===== src/rtl/opasm_pkg.sv =====
// Shared types and constants for the BCD operand assembler.
package opasm_pkg;

  localparam int DIGIT_W = 4;
  localparam logic [DIGIT_W-1:0] BCD_MAX = 4'd9;

  typedef enum logic [1:0] {
    ENTRY   = 2'd0,
    CONVERT = 2'd1,
    VALID   = 2'd2
  } state_t;

endpackage


===== src/rtl/bcd_to_bin_seq.sv =====
// Sequential BCD-to-binary converter: one multiply-by-ten accumulate per cycle,
// walking the digits from the most significant index down to zero.
module bcd_to_bin_seq
  import opasm_pkg::*;
#(
  parameter int NDIGITS = 4,
  parameter int OUT_W   = 14,
  parameter int IDX_W   = (NDIGITS > 1) ? $clog2(NDIGITS) : 1
) (
  input  logic               clk,
  input  logic               reset,
  input  logic               start,
  input  logic               abort,
  input  logic [DIGIT_W-1:0] digit,
  output logic [IDX_W-1:0]   digit_idx,
  output logic               done,
  output logic [OUT_W-1:0]   result
);

  localparam logic [IDX_W-1:0] MSD_IDX = IDX_W'(NDIGITS - 1);

  logic             running;
  logic [IDX_W-1:0] idx_q;
  logic [OUT_W-1:0] acc_q;
  logic [OUT_W-1:0] acc_nxt;

  // x10 as x8 + x2; the sum wraps at OUT_W bits.
  assign acc_nxt   = (acc_q << 3) + (acc_q << 1) + OUT_W'(digit);
  assign done      = running && (idx_q == '0);
  assign result    = acc_nxt;
  assign digit_idx = idx_q;

  // NOTE: registers use non-blocking assignments so every flop samples the
  // pre-edge values, independent of statement order.
  always_ff @(posedge clk or posedge reset) begin
    if (reset) begin
      running <= 1'b0;
      idx_q   <= '0;
      acc_q   <= '0;
    end else if (abort) begin
      running <= 1'b0;
    end else if (start) begin
      running <= 1'b1;
      idx_q   <= MSD_IDX;
      acc_q   <= '0;
    end else if (running) begin
      acc_q <= acc_nxt;
      if (idx_q == '0) running <= 1'b0;
      else             idx_q   <= idx_q - IDX_W'(1);
    end
  end

endmodule


===== src/rtl/operand_assembler.sv =====
// Collects BCD digits from a keypad strobe, converts them to binary and offers
// the result on a valid/ready handshake. Define OPASM_SIGN_EN for a sign flag.
module operand_assembler
  import opasm_pkg::*;
#(
  parameter int NDIGITS = 4,
  parameter int OUT_W   = 14
) (
  input  logic                         clk,
  input  logic                         reset,
  input  logic [DIGIT_W-1:0]           digit_in,
  input  logic                         commit_pulse,
  input  logic                         enter_pulse,
  input  logic                         clear_pulse,
  output logic [DIGIT_W*NDIGITS-1:0]   bcd_out,
  output logic [$clog2(NDIGITS+1)-1:0] ndig,
  output logic                         full,
  output logic                         busy,
  output logic                         op_valid,
  input  logic                         op_ready,
`ifdef OPASM_SIGN_EN
  input  logic                         sign_pulse,
  output logic                         op_neg,
`endif
  output logic [OUT_W-1:0]             op_value
);

  localparam int NDIG_W = $clog2(NDIGITS + 1);
  localparam int IDX_W  = (NDIGITS > 1) ? $clog2(NDIGITS) : 1;
  localparam int BCD_W  = DIGIT_W * NDIGITS;

  state_t state, state_nxt;

  logic [BCD_W-1:0]   bcd_q;
  logic [NDIG_W-1:0]  ndig_q;
  logic [OUT_W-1:0]   op_value_q;
  logic               is_full;
  logic               handshake;
  logic               commit_ok;
  logic               conv_start;
  logic               conv_done;
  logic [IDX_W-1:0]   conv_idx;
  logic [DIGIT_W-1:0] conv_digit;
  logic [OUT_W-1:0]   conv_result;

  assign is_full    = (ndig_q == NDIG_W'(NDIGITS));
  assign handshake  = (state == VALID) && op_ready;
  assign conv_start = (state == ENTRY) && enter_pulse && !clear_pulse;

  // Strobe priority is clear > enter > commit; a leading zero is not a digit.
  assign commit_ok = (state == ENTRY) && commit_pulse && !clear_pulse && !enter_pulse
                  && (digit_in <= BCD_MAX) && !is_full
                  && !((digit_in == '0) && (ndig_q == '0));

  always_ff @(posedge clk or posedge reset) begin
    if (reset) state <= ENTRY;
    else       state <= state_nxt;
  end

  // NOTE: every always_comb output gets a default first, so no path can
  // leave it unassigned and infer a latch.
  always_comb begin
    state_nxt = state;
    if (clear_pulse) begin
      state_nxt = ENTRY;
    end else begin
      case (state)
        ENTRY:   if (enter_pulse) state_nxt = CONVERT;
        CONVERT: if (conv_done)   state_nxt = VALID;
        VALID:   if (op_ready)    state_nxt = ENTRY;
        default:                  state_nxt = ENTRY;
      endcase
    end
  end

  always_comb begin
    op_valid = (state == VALID);
    busy     = (state == CONVERT) || (state == VALID);
  end

  always_ff @(posedge clk or posedge reset) begin
    if (reset) begin
      bcd_q  <= '0;
      ndig_q <= '0;
    end else if (clear_pulse || handshake) begin
      bcd_q  <= '0;
      ndig_q <= '0;
    end else if (commit_ok) begin
      bcd_q  <= (bcd_q << DIGIT_W) | BCD_W'(digit_in);
      ndig_q <= ndig_q + NDIG_W'(1);
    end
  end

  // op_value only changes when a conversion completes, so it survives the handshake.
  always_ff @(posedge clk or posedge reset) begin
    if (reset)                                                   op_value_q <= '0;
    else if ((state == CONVERT) && conv_done && !clear_pulse)    op_value_q <= conv_result;
  end

  always_comb begin
    conv_digit = '0;
    for (int i = 0; i < NDIGITS; i++)
      if (conv_idx == IDX_W'(i)) conv_digit = bcd_q[i*DIGIT_W +: DIGIT_W];
  end

  bcd_to_bin_seq #(
    .NDIGITS (NDIGITS),
    .OUT_W   (OUT_W),
    .IDX_W   (IDX_W)
  ) u_conv (
    .clk       (clk),
    .reset     (reset),
    .start     (conv_start),
    .abort     (clear_pulse),
    .digit     (conv_digit),
    .digit_idx (conv_idx),
    .done      (conv_done),
    .result    (conv_result)
  );

  assign bcd_out  = bcd_q;
  assign ndig     = ndig_q;
  assign full     = is_full;
  assign op_value = op_value_q;

`ifdef OPASM_SIGN_EN
  logic sign_q;

  always_ff @(posedge clk or posedge reset) begin
    if (reset)                                  sign_q <= 1'b0;
    else if (clear_pulse || handshake)          sign_q <= 1'b0;
    else if ((state == ENTRY) && sign_pulse)    sign_q <= ~sign_q;
  end

  assign op_neg = sign_q;
`endif

endmodule


===== config.mk =====
export PLATFORM = asap7
export DESIGN_NAME = operand_assembler
export DESIGN_NICKNAME = d
export VERILOG_FILES = /design/src/rtl/opasm_pkg.sv /design/src/rtl/bcd_to_bin_seq.sv /design/src/rtl/operand_assembler.sv
export SDC_FILE = /design/constraint.sdc
export NUM_CORES = 1
export LEC_CHECK = 0
export ABC_AREA = 1
export BUFFER_PORTS_ARGS = -buffer_cell BUFx2_ASAP7_75t_R
export CAP_MARGIN = 20
export CORE_ASPECT_RATIO = 1.25
export CORE_UTILIZATION = 50
export CORNER = TC
export DETAILED_ROUTE_END_ITERATION = 8
export HOLD_SLACK_MARGIN = 6.0
export PLACE_DENSITY = 0.79
export SKIP_LAST_GASP = 1
export SLEW_MARGIN = 40
export SYNTH_ARGS = -nofsm -noshare
export SYNTH_HDL_FRONTEND = slang
export SYNTH_SLANG_ARGS = --single-unit

===== constraint.sdc =====
# times in ps, capacitances in fF
create_clock -name clk -period 545 [get_ports clk]
set_input_delay 109 -clock clk [delete_from_list [all_inputs] [get_ports clk]]
set_output_delay 109 -clock clk [all_outputs]
set_load 3 [all_outputs]

[Word level (Yosys, flattened, before mapping)]
Index checks and enable logic that the tools add are counted.
Storage, ports and cells
  register bits: 51
  bits in latches: 0
  RAM bits: 0
  memory bits (read-only): 0
  bits of input ports: 10
  output and inout bits: 36
  word-level logic and storage cells: 74
  memories: 0
Cells by class
  $add $sub $neg: 4
  multiply operators: 0
  divide/modulo/power cells: 0
  order comparisons: 1
  eq/ne operators: 10
  shifts and indexed selects: 0
  mux-type cells: 22
  bitwise gates (word level): 2
  reduce and logical (&&, ||, !) cells: 28
Operator list (number)
  16-bit 2-to-1 mux: 2
  13-bit 2-to-1 mux: 2
  4-bit 2-to-1 mux: 4
  16-bit by 4-bit bitwise OR with 16-bit output: 1
  14-bit adder: 1
  14-bit by 4-bit adder with 14-bit output: 1
  2-bit 2-to-1 mux: 7
  1-bit logical AND: 13
  2-bit equality test (second input constant): 3
  3-bit 2-to-1 mux: 2
  3-bit != test (second input constant): 2
  2-bit one-hot mux with 3 select lines: 1
  3-bit AND reduction: 2
  2-bit by 1-bit equality test with 1-bit output (second input constant): 2
  4-bit less-or-equal comparator (second input constant): 1
  1-bit zero test: 4
  2-bit zero test: 2
  4-bit zero test: 1
  1-bit 2-to-1 mux: 4
  2-bit nonzero test: 2
  3-bit by 1-bit adder with 3-bit output (second input constant): 1
  3-bit equality test (second input constant): 1
  3-bit zero test: 1
  3-bit by 2-bit != test with 1-bit output (second input constant): 1
  5 further kinds: 6

[Logic depth before layout (Yosys ltp)]
  depth after elaboration: 9
  gate-level depth with buffers: 17
  gate-level depth less buffers: 16

[Hierarchy]
Synthesis repeated with hierarchy kept, for this count alone.
Unflattened totals
  cell total of the unflattened synthesis: 428
  area, all modules: 55.185 um2
By module, submodules not included
  operand_assembler: instances 1, cells each 234, area an instance 31.376 um2, sequential area each 13.268 um2
  bcd_to_bin_seq: instances 1, cells each 194, area an instance 23.809 um2, sequential area each 6.065 um2

[Worst setup path after synthesis]
OpenSTA, ideal clock, no wires.
  path type: register to register
  start point: register u_conv.idx_q[0] (netlist: u_conv.digit_idx[0])
  end point: register op_value_q[9] (netlist: op_value[9])
  setup time: 18.9 ps
  data arrival time: 483.7 ps
  data required time: 526.1 ps
  slack: 42.3 ps
  cell stages (with the launch flop): 16
  buffers on the path: 1
  period minus slack after synthesis: 502.7 ps
  cells stage by stage: DFFASRHQNx1 -> BUFx4f -> NOR2x1 -> INVx1 -> OA22x2 -> OA211x2 -> FAx1 -> FAx1 -> INVx1 -> FAx1 -> AOI21x1 -> NAND2x1 -> AOI21x1 -> XOR2x1 -> NAND2x1 -> OA21x2
On the way
  cells in the longest elaborated chain, start to end: 6
  elaborated cells between the ends (all ways): 12
  those cells by class: add/sub (1); eq/ne (3); mux (4); reduce/logical (4)
Ends and longest elaborated chain
  start, declared: RTL line bcd_to_bin_seq.sv:23  | logic [IDX_W-1:0] idx_q;
  start signal, assigned: RTL line bcd_to_bin_seq.sv:49  | else idx_q <= idx_q - IDX_W'(1);
  2-bit zero test: RTL line bcd_to_bin_seq.sv:29, operand_assembler.sv:103
  4-bit 2-to-1 mux (4 in a row): RTL line operand_assembler.sv:103  | if (conv_idx == IDX_W'(i)) conv_digit = bcd_q[i*DIGIT_W +: DIGIT_W];
  14-bit by 4-bit adder with 14-bit output: RTL line bcd_to_bin_seq.sv:28  | assign acc_nxt = (acc_q << 3) + (acc_q << 1) + OUT_W'(digit);
  end signal, assigned: RTL line operand_assembler.sv:97  | else if ((state == CONVERT) && conv_done && !clear_pulse) op_value_q <= conv_result;
  end, declared: RTL line operand_assembler.sv:36  | logic [OUT_W-1:0] op_value_q;
Several ways; a longest one is shown, not always the timed one.
A chain may end at the register's enable or synchronous reset.

[Final worst setup path]
  start point: register u_conv.idx_q[1] (netlist: u_conv.digit_idx[1])
  end point: register op_value_q[9] (netlist: op_value[9])
Same word-level chain as after synthesis.

==> results.json <==
{
  "insertion_delay_ps": 59,
  "gr-usage-all-layers_pct": 7.59,
  "wire_per_inst_um": 1.60,
  "end_kind": "register",
  "synth-simple-area-share_pct": 17.5,
  "drc": 0,
  "crit_arrival_ps": 562,
  "portBuffers": 45,
  "async_flop_share_pct": 100,
  "synth.top_cells.by_area": "DFFASRHQNx1, XOR2x2, NOR2x1, INVx1, OAI21x1",
  "worstHoldPathCells": 3,
  "synth_cells": 337,
  "r2r_slack_ps": 25,
  "clock.fmax_mhz": 1920,
  "hold_path_end": "op_value[11]$_DFFE_PP0P_",
  "synth_top_area_cell": "DFFASRHQNx1",
  "p_per_area_nw_per_um2": 6490,
  "synthDistinctLibCells": 38,
  "io-pin-count": 46,
  "areaGrowthSynthToFinish_pct": 15.6,
  "path_common_cell": "FAx1",
  "worstPathMaxFanout": 4,
  "postCtsSetupRepairBufs": 0,
  "layout_min_cycle_time_ps": 520,
  "gp_congestion": 0.571,
  "synth_ff_type": "DFFASRHQNx1",
  "final_area_sq_um": 55.8,
  "max_stage_delay_ps": 76,
  "clock_path_buffers": 2,
  "hold_viol": 0,
  "ctsHoldBuffers": 0,
  "placed_area_sq_um": 54.9,
  "drive_above_1_share_pct": 29.1,
  "cts-resized-gates": 0,
  "synth.top_cell.area_share_pct": 40.0,
  "hpwl_um": 649,
  "syn-cell-area_sq_um": 48.3,
  "tightest_slew_ps": 146,
  "cp_cell_sequence": "NOR2x1, INVx1, OA22x2, OA211x2, FAx1, FAx1, INVx1, FAx1, AOI21x1, NAND2x1, AOI21x1, XOR2x1, NAND2x1, OA21x2",
  "final.period_utilization_pct": 95.4,
  "multiInputGateArea_sq_um": 24.6,
  "skew_ps": 4.08,
  "ys_warn_count": 1,
  "r2r_start": "u_conv.digit_idx[1]$_DFFE_PP0P_",
  "diodes": 0,
  "crit_slowest_cell": "DFFASRHQNx1",
  "crit_path_start_kind": "register",
  "antenna_left": 0,
  "cp_num_cells": 14,
  "cap_violations": 0,
  "critPathBufInv": 2,
  "crit_required_ps": 587,
  "synth_compound_area_share_pct": 22.0,
  "grt_pass1_vias": 3064,
  "synthMostInstantiatedCell": "INVx1",
  "synth_xor_xnor_area_share_pct": 10.1,
  "tritoncts": "done",
  "path_delay_family": "adder cells",
  "finish.net_count": 442,
  "die-width_um": 10.8,
  "report.final.slew_viol_count": 0,
  "whs_ps": 68.6,
  "leakage_nw": 40.9,
  "cts_sinks": 51,
  "path_class": "reg -> reg",
  "reg2reg_depth": 14,
  "synth_fa_ha_area_share_pct": 1.27,
  "rows": 40,
  "setup_violations": 0,
  "status": "completed",
  "htree_levels": 2,
  "start_util_pct": 51.1,
  "clockRootBuffer": "BUFx4",
  "ys_top_cells_by_count": "INVx1, DFFASRHQNx1, NOR2x1",
  "grt.overflow.total": 0,
  "grt_setup_unrepaired": "no",
  "fp.coreArea_sq_um": 94.5,
  "setup_tns_ps": 0,
  "routed_wl_um": 818,
  "hold_class": "reg -> reg",
  "grt_max_degree": 52,
  "r2r-end": "op_value[9]$_DFFE_PP0P_",
  "syn_area_per_cell_sq_um": 0.143,
  "regArea_sq_um": 19.3,
  "drt_iter0_drc": 33,
  "die_height_um": 13.0,
  "yosysSeqAreaShare_pct": 40.0,
  "synth_comb_area_leader": "compound AO/OA/AOI/OAI gates",
  "max-vdd-ir-drop_mv": 2.57,
  "clk_pin_slew_ps": 29,
  "dieArea_sq_um": 140,
  "slew_headroom_pct": 54.2,
  "route.vias.total": 3058,
  "drt_first_pass_iters": 4,
  "fillerInstances": 525,
  "worstHoldStart": "op_value[11]$_DFFE_PP0P_",
  "numCtsBuffers": 5,
  "viasPerCell": 6.00,
  "synth-seq-cells": 51,
  "grt_pass1_wl_um": 1350
}
[how the worst max path moves through the flow]
stage | end | slack [ps] | start
after detailed placement | op_value[9]$_DFFE_PP0P_ | 32 | u_conv.digit_idx[1]$_DFFE_PP0P_
after global placement | op_value[9]$_DFFE_PP0P_ | 45 | u_conv.digit_idx[1]$_DFFE_PP0P_
final | op_value[9]$_DFFE_PP0P_ | 25 | u_conv.digit_idx[1]$_DFFE_PP0P_
after CTS | op_value[9]$_DFFE_PP0P_ | 27 | u_conv.digit_idx[1]$_DFFE_PP0P_
after global routing | op_value[9]$_DFFE_PP0P_ | 3 | u_conv.digit_idx[1]$_DFFE_PP0P_
after floorplan | op_value[9]$_DFFE_PP0P_ | 42 | u_conv.digit_idx[0]$_DFFE_PP0P_
[power breakdown]
part	switching [W]	internal (W)	total, W
combinational	0.000100	0.0000828	0.000183
sequential	0.0000229	0.0000909	0.000114
clock	0.0000351	0.0000298	0.0000650
[sequential cells by signal, indices dropped and copies added, names as in the netlist]
signal	count
bcd_out	16
u_conv.acc_q	13
u_conv.digit_idx	2
op_value	14
ndig	3
state	2
u_conv.running	1
[layer usage]
metal	GRT usage [%]	wire length, um	vias up
M2	14.7	272	1722
M7	0	0	-
M4	2.64	63	21
M5	1.68	16	0
M1	-	-	1196
M3	17.6	465	119
M6	0	0	0
[cell families after synthesis]
group                    Yosys count
AO/OA/AOI/OAI                     89
other                              1
buffers and inverters             76
flip-flops                        51
XOR/XNOR                          30
adder cells (fa/ha/maj)            3
AND/OR/NAND/NOR                   87
[placed cells by master, fill, tap and decap left out, drive strengths merged, types with 4 or more instances in the layout]
master | netlist | routed
INV | 62 | 63
BUF | 14 | 56
DFFASRHQN | 51 | 51
TIEHI | 1 | 51
NOR2 | 36 | 36
XOR2 | 26 | 26
AO22 | 21 | 21
NAND2 | 20 | 20
OAI21 | 17 | 17
AO21 | 16 | 16
AOI21 | 15 | 15
AND3 | 9 | 9
AND2 | 9 | 9
OA21 | 6 | 6
OAI22 | 6 | 6
OR2 | 4 | 4
XNOR2 | 4 | 4
[area by class of cell]
cell class,count,area share [%]
multi-input cells,209,44.0
flip-flops and latches,51,34.6
repair buffers,49,6.50
inverters,62,5.01
well taps,80,4.18
tie cells,51,4.00
clock buffers,7,1.54
clock inverters,1,0.157
[tightest hold or removal path, stage by stage, from the launching register on]
cell	delay (ps)
DFFASRHQNx1	55
INVx1	11
NOR2x1	12
AOI21x1	8
[per-stage QoR]
| stage | util, % | setup WS (ps) | instances | total power [W] |
|---|---|---|---|---|
| global route | 59.1 | 2.99 | 510 | 0.000375 |
| CTS | 59.1 | 26.6 | 510 | 0.000363 |
| detailed placement | 58.1 | 31.8 | 502 | 0.000300 |
| finish | 59.1 | 25.0 | 510 | 0.000362 |
| global placement | 58.1 | 44.7 | 502 | 0.000297 |
| floorplan | - | 42.3 | 387 | 0.000289 |
Power figures use the tool's default switching activity.
